### config.mk
export PLATFORM = ihp-sg13g2
export DESIGN_NAME = ldpc_chan_err_injector
export DESIGN_NICKNAME = d
export VERILOG_FILES = /design/src/rtl/ldpc_chan_pkg.sv /design/src/rtl/ldpc_chan_lfsr_lanes.sv /design/src/rtl/ldpc_chan_err_injector.sv
export SDC_FILE = /design/constraint.sdc
export NUM_CORES = 2
export LEC_CHECK = 0
export BUFFER_PORTS_ARGS = -buffer_cell sg13g2_buf_2
export CAP_MARGIN = 5
export CORE_MARGIN = 20
export CORE_UTILIZATION = 45
export DETAILED_ROUTE_END_ITERATION = 8
export PLACE_DENSITY_LB_ADDON = 0.12
export SETUP_SLACK_MARGIN = 0.2
export SLEW_MARGIN = 0
export SYNTH_ARGS = -nofsm -noshare
export SYNTH_HDL_FRONTEND = slang
export SYNTH_SLANG_ARGS = --single-unit
### constraint.sdc
create_clock -name wb_clk_i -period 21 [get_ports wb_clk_i]
set_input_delay 1.05 -clock wb_clk_i [delete_from_list [all_inputs] [get_ports wb_clk_i]]
set_output_delay 1.05 -clock wb_clk_i [all_outputs]
set_load 0.02 [all_outputs]
### src/rtl/ldpc_chan_pkg.sv
// Shared definitions for the LDPC channel error injector: LFSR polynomial,
// FSM state encoding and the single-step Galois LFSR function.
package ldpc_chan_pkg;

    localparam logic [31:0] LDPC_CHAN_POLY = 32'h80200003;

    typedef enum logic [1:0] {
        ST_IDLE     = 2'd0,
        ST_INJECT   = 2'd1,
        ST_START    = 2'd2,
        ST_WAIT_DEC = 2'd3
    } state_t;

    // Right-shifting Galois step: the polynomial is folded in when the LSB shifts out.
    function automatic logic [31:0] lfsr_step(input logic [31:0] state);
        logic [31:0] next_state;
        next_state = state >> 1;
        if (state[0]) next_state = next_state ^ LDPC_CHAN_POLY;
        return next_state;
    endfunction

endpackage

### src/rtl/ldpc_chan_lfsr_lanes.sv
// Unrolls LANES consecutive LFSR steps in one cycle; lane k sees the low 16
// bits of the state after step k+1, and the final state is handed back.
module ldpc_chan_lfsr_lanes
    import ldpc_chan_pkg::*;
#(
    parameter int LANES = 16
) (
    input  logic [31:0]             lfsr_i,
    output logic [LANES-1:0][15:0]  rnd_o,
    output logic [31:0]             lfsr_next_o
);

    logic [31:0] w_state;

    always_comb begin
        w_state = lfsr_i;
        rnd_o   = '0;
        for (int k = 0; k < LANES; k++) begin
            w_state  = lfsr_step(w_state);
            rnd_o[k] = w_state[15:0];
        end
        lfsr_next_o = w_state;
    end

endmodule

### src/rtl/ldpc_chan_err_injector.sv
// Channel emulation between LDPC encoder and decoder: captures a codeword, flips
// bits pseudo-randomly, starts the decoder and waits. Optional stats: LDPC_CHAN_STATS_EN.
module ldpc_chan_err_injector
    import ldpc_chan_pkg::*;
#(
    parameter int NN    = 208,
    parameter int LANES = 16,
    parameter int ERRW  = 8,
    parameter int CNTW  = 32
) (
    input  logic            wb_clk_i,
    input  logic            wb_rst_i,
    input  logic [NN-1:0]   cw_i,
    input  logic            cw_valid_i,
    output logic            cw_ready_o,
    input  logic            enable_i,
    input  logic [15:0]     prob_i,
    input  logic [ERRW-1:0] max_err_i,
    input  logic [31:0]     seed_i,
    input  logic            seed_load_i,
    input  logic            dec_done_i,
    input  logic            dec_pass_i,
    output logic [NN-1:0]   q0_0_o,
    output logic [NN-1:0]   q0_1_o,
    output logic [NN-1:0]   err_mask_o,
    output logic            err_intro_o,
    output logic [ERRW-1:0] err_cnt_o,
    output logic            start_dec_o,
    output logic            busy_o
`ifdef LDPC_CHAN_STATS_EN
    ,
    input  logic            stats_clr_i,
    output logic [CNTW-1:0] frame_cnt_o,
    output logic [CNTW-1:0] fail_cnt_o
`endif
);

    localparam int NCHUNK = (NN + LANES - 1) / LANES;
    localparam int CHW    = (NCHUNK > 1) ? $clog2(NCHUNK) : 1;
    localparam int PADW   = NCHUNK * LANES;

    state_t             r_state;
    logic [31:0]        r_lfsr;
    logic [NN-1:0]      r_cw;
    logic [NN-1:0]      r_mask;
    logic [ERRW-1:0]    r_cnt;
    logic [CHW-1:0]     r_chunk;

    logic [LANES-1:0][15:0] w_rnd;
    logic [31:0]            w_lfsr_next;
    logic [LANES-1:0]       w_flips;
    logic [ERRW-1:0]        w_cnt_next;
    logic [PADW-1:0]        w_pad;
    logic [NN-1:0]          w_mask_next;

    ldpc_chan_lfsr_lanes #(.LANES(LANES)) u_lanes (
        .lfsr_i      (r_lfsr),
        .rnd_o       (w_rnd),
        .lfsr_next_o (w_lfsr_next)
    );

    // Lanes are evaluated in order so the cap sees flips from earlier lanes this cycle.
    always_comb begin
        // NOTE: every variable gets a default first so no path infers a latch.
        w_flips    = '0;
        w_cnt_next = r_cnt;
        for (int k = 0; k < LANES; k++) begin
            if (enable_i && ((int'(r_chunk) * LANES + k) < NN) && (w_rnd[k] < prob_i) &&
                ((max_err_i == '0) || (w_cnt_next < max_err_i))) begin
                w_flips[k] = 1'b1;
                if (w_cnt_next != '1) w_cnt_next = w_cnt_next + ERRW'(1);
            end
        end
        w_pad       = PADW'(w_flips) << (int'(r_chunk) * LANES);
        w_mask_next = r_mask | w_pad[NN-1:0];
    end

    always_ff @(posedge wb_clk_i or posedge wb_rst_i) begin
        if (wb_rst_i) begin
            // NOTE: the wide capture and mask registers are reset because q0_* decode them directly.
            r_state <= ST_IDLE;
            r_lfsr  <= 32'h1;
            r_cw    <= '0;
            r_mask  <= '0;
            r_cnt   <= '0;
            r_chunk <= '0;
        end else begin
            // NOTE: non-blocking assignments so every register sees pre-edge values.
            case (r_state)
                ST_IDLE: begin
                    if (seed_load_i) r_lfsr <= (seed_i == 32'h0) ? 32'h1 : seed_i;
                    if (cw_valid_i) begin
                        r_cw    <= cw_i;
                        r_mask  <= '0;
                        r_cnt   <= '0;
                        r_chunk <= '0;
                        r_state <= ST_INJECT;
                    end
                end
                ST_INJECT: begin
                    r_lfsr  <= w_lfsr_next;
                    r_mask  <= w_mask_next;
                    r_cnt   <= w_cnt_next;
                    r_chunk <= r_chunk + CHW'(1);
                    if (r_chunk == CHW'(NCHUNK - 1)) r_state <= ST_START;
                end
                ST_START: r_state <= ST_WAIT_DEC;
                ST_WAIT_DEC: begin
                    if (dec_done_i) r_state <= ST_IDLE;
                end
                default: r_state <= ST_IDLE;
            endcase
        end
    end

    assign q0_1_o      = r_cw ^ r_mask;
    assign q0_0_o      = ~(r_cw ^ r_mask);
    assign err_mask_o  = r_mask;
    assign err_intro_o = |r_mask;
    assign err_cnt_o   = r_cnt;
    assign start_dec_o = (r_state == ST_START);
    assign cw_ready_o  = (r_state == ST_IDLE);
    assign busy_o      = (r_state != ST_IDLE);

`ifdef LDPC_CHAN_STATS_EN
    logic [CNTW-1:0] r_frame_cnt;
    logic [CNTW-1:0] r_fail_cnt;

    // Clear wins over a same-cycle frame completion; both counters wrap.
    always_ff @(posedge wb_clk_i or posedge wb_rst_i) begin
        if (wb_rst_i) begin
            r_frame_cnt <= '0;
            r_fail_cnt  <= '0;
        end else if (stats_clr_i) begin
            r_frame_cnt <= '0;
            r_fail_cnt  <= '0;
        end else if ((r_state == ST_WAIT_DEC) && dec_done_i) begin
            r_frame_cnt <= r_frame_cnt + CNTW'(1);
            if (!dec_pass_i) r_fail_cnt <= r_fail_cnt + CNTW'(1);
        end
    end

    assign frame_cnt_o = r_frame_cnt;
    assign fail_cnt_o  = r_fail_cnt;
`else
    logic w_unused;
    assign w_unused = &{1'b0, dec_pass_i, (CNTW > 0)};
`endif

endmodule
==> summary by stage <==
Outcome
The flow ran to the end, but the final reports show violations. The final reports fail on fanout limit.

STA
The number of slew-limit violations in the final report came to 0. Dividing the final minimum period by the clock period gives 0.909. Static timing analysis puts the maximum clock frequency at 52.4 MHz. Setup repair after global routing left no endpoint under its margin. The worst hold slack is between 0.2 and 0.3 ns. Headroom to the max-slew limit came out at 0.723. The actual slew at the worst max-slew pin is about 0.7 ns.

The max-fanout violation count is 1. After routing, the total negative slack on setup checks comes to 0 ns. Setup violations remaining at the end of the flow were counted as 0. The largest clock skew in the final design is just over 0.03 ns. The final period demand of the worst path is ~19 ns. The hold violation total from the final report is 0.

Detailed routing
In the routed layout, each cell is associated on average with a via count of just under 7. For this run, design rule violations remaining after detail routing come to 0. In the detailed route, the total length drawn on Metal4 is ~9.4 mm.

The routed wirelength normalized by instance count is ~40 um. Before antenna repair, the detailed router went through 5 iterations. After detailed routing, the wire length on Metal2 is a little over 100 mm. The routed design has 217 mm of wire.

The count of nets left with antenna violations once routing finished came out at 0. The Metal3 layer wire length in the routed design is 105 mm. For this block, the initial DRC count from the detailed router was around 2400. The total number of vias is 36400.

Cells and area
The area growth from synthesis to layout is 13.2%. Across the whole layout, storage elements account for roughly 23000 um^2. The area of the multi-input gates is around 34000 um^2. The number of filler cells placed in the layout is 8343. The proportion of layout cells with a drive suffix above 1 is 0.201. The final core area utilization is 0.518. The final layout contains approximately 5700 nets. After routing the design area is ~74000 um^2. The count of antenna diodes in the layout is 0.

Global routing
For this run the aggregate overflow at the end of global routing stands at 0. The wire length of the first global-routing pass is ~300 mm. Entering global routing, the biggest net connects 17 pins. In the global route stage, overall resource usage came out at 0.152. The initial antenna violation count is 0. The via count of the first global-routing pass is 35300.

Die
In this run the standard cell core region covers between 100000 and 150000 um^2. The vertical die dimension is roughly 420 um. In this run the horizontal extent of the chip is between 400 and 500 um. For this floorplan the total number of well-tap instances is 0. The initial standard-cell utilization of the core is 0.457. In this run the core area contains roughly 100 standard-cell rows. The die area is around 180000 um^2. In this run the count of I/O pins placed on the die edge is ~910.

Critical path
STA classifies the critical path endpoint as a flop. The worst reg2reg path depth is 86. The category of the worst setup path launch point is a primary input.

The largest individual stage delay along the critical path comes from the cell nand2_1. Data arrives at the worst endpoint at between 15 and 20 ns. In this run the worst path has a maximum fanout of 8. The required time reported for the critical path endpoint is around 21 ns. The highest cell delay on the worst timing path is approximately 0.66 ns. The worst setup path is of the primary input to flop kind.

The most numerous cell type found on the critical path is o21ai_1.

Synth
The sequential cell area fraction in the yosys report is 0.348. The number of storage elements in the synthesis netlist is approximately 460. The count of cell types in the netlist is 43. The number of instances in the synthesized netlist is approximately 4600. For this run, the number of Yosys warnings is 1. The post-synthesis net count is 4846. A synthesized cell averages 14.2 um^2. The dominant synthesized flop cell is dfrbpq_1. In this run the cell area of the synthesized design comes to 65000 um^2.

CTS
CTS saw 462 sinks. The post-cts hold buffer count is 0. TritonCTS built the clock tree.

Clock latency on the worst-skew pair, taken at its later pin, is about 0.35 ns. Clock tree synthesis selected as its root buffer the cell buf_16. The total CTS buffers is 75. Counting along the longest clock path gives a buffer depth of 3.

The post-CTS repair timing setup buffer count is 0. The H-tree generated during clock tree synthesis spans 4 levels. The clock transition time at the flip-flop clock pins of the worst setup and hold paths is about 0.020 ns.

Worst hold path
The instance count along the most critical hold path is 2. The path class of the tightest hold or removal check is flop to flop.

Place
After detailed placement, the total cell area comes to about 70000 um^2. The count of buffers added on input and output ports is roughly 910. Routability-driven placement finished with a final weighted congestion of 0.671. Detailed placement ended at an HPWL of roughly 180 mm.

Flow run
The number of max-cap violations is 0.
flip-flops by register name, summed over array words and instances, names as in the netlist:
name,flops
err_mask_o,208
r_lfsr,32
r_cw,208
r_chunk,4
err_cnt_o,8
r_state,2
per-layer routing:
layer | share of wire | track usage | vias up
Metal1 | - | - | 17500
Metal2 | 0.47 | 0.346 | 17800
Metal3 | 0.48 | 0.263 | 1145
Metal4 | 0.043 | 0.00648 | 14
Metal5 | 0.00041 | 0 | -
logic make-up after synthesis:
logic type                share of synthesized area
xor gates and xnor gates                     0.0681
and+or+nand+nor                               0.208
DFF                                           0.348
buffers and inverters                         0.125
muxes                                        0.0763
AOI/OAI and AO/OA                             0.175
area by class of cell:
cell class                 count  area share
multi-input combinational   3200       0.466
sequential                   462       0.308
timing repair buffer        1284       0.149
clock buffer                  81      0.0499
inverter                     372      0.0279
clock inverter                 2    0.000148
final timing paths:
check                                       from                     endpoint  slack [ns]
max in group asynchronous               wb_rst_i         r_cw[59]$_DFFE_PP0P_       17.67
min                        r_lfsr[2]$_DFFE_PP0P_        r_lfsr[2]$_DFFE_PP0P_        0.29
min in group asynchronous               wb_rst_i         r_cw[10]$_DFFE_PP0P_        1.06
min reg2reg                r_lfsr[2]$_DFFE_PP0P_        r_lfsr[2]$_DFFE_PP0P_        0.29
max reg2reg                r_lfsr[0]$_DFFE_PP1P_  err_mask_o[143]$_DFFE_PP0P_        2.33
max                                 max_err_i[4]  err_mask_o[143]$_DFFE_PP0P_        1.92
cells in the mapped netlist, types with 31 or more instances:
library cell / count / area (um^2)
a21o_1: 86 / 1090
a21oi_1: 253 / 2300
a221oi_1: 124 / 1800
a22oi_1: 133 / 1440
and2_1: 71 / 644
buf_1: 257 / 1870
buf_2: 90 / 816
buf_4: 134 / 1950
buf_8: 58 / 1370
dfrbpq_1: 462 / 22600
inv_1: 358 / 1950
mux2_1: 269 / 4880
nand2_1: 536 / 3890
nand2b_1: 78 / 708
nand3_1: 96 / 871
nand4_1: 62 / 675
nor2_1: 266 / 1930
nor2b_1: 48 / 435
nor3_1: 73 / 662
nor4_1: 87 / 947
o21ai_1: 482 / 4370
or2_1: 39 / 354
or4_1: 31 / 450
xnor2_1: 70 / 1020
xor2_1: 235 / 3410
worst max-delay path, delay by kind of cell:
kind	cells	cell delay (ns)
buffers and inverters	13	2.87
AND/OR/NAND/NOR	23	4.70
AO/OA/AOI/OAI	48	9.88
multiplexers	3	0.71
cell usage in the layout (no fill, tap or decap), types with 70 or more instances in the layout:
master      n
dfrbpq_1  462
nor4_1     86
mux2_1    269
a21oi_1   253
nor3_1     73
buf_1     379
and2_1     71
a22oi_1   133
a221oi_1  124
nand2_1   536
nand3_1    96
nand2b_1   78
buf_2     905
a21o_1     86
xor2_1    235
inv_1     360
nor2_1    266
buf_16     81
xnor2_1    70
o21ai_1   482
through the flow:
step	std cells	setup WS, ns
2_1_floorplan	4575	7.08
3_3_place_gp	5318	1.99
3_5_place_dp	5318	1.73
4_1_cts	5401	2.09
5_1_grt	5401	0.365
6_report	5401	1.92
what timing repair did:
item / CTS / global route
gates resized for setup: 0 / 1
endpoints found under the hold margin: 0 / 0
endpoints found under the setup margin: 0 / 3
Power is not shown: default switching activity piles up to over one toggle a cycle in this logic, so the estimate is an artifact.
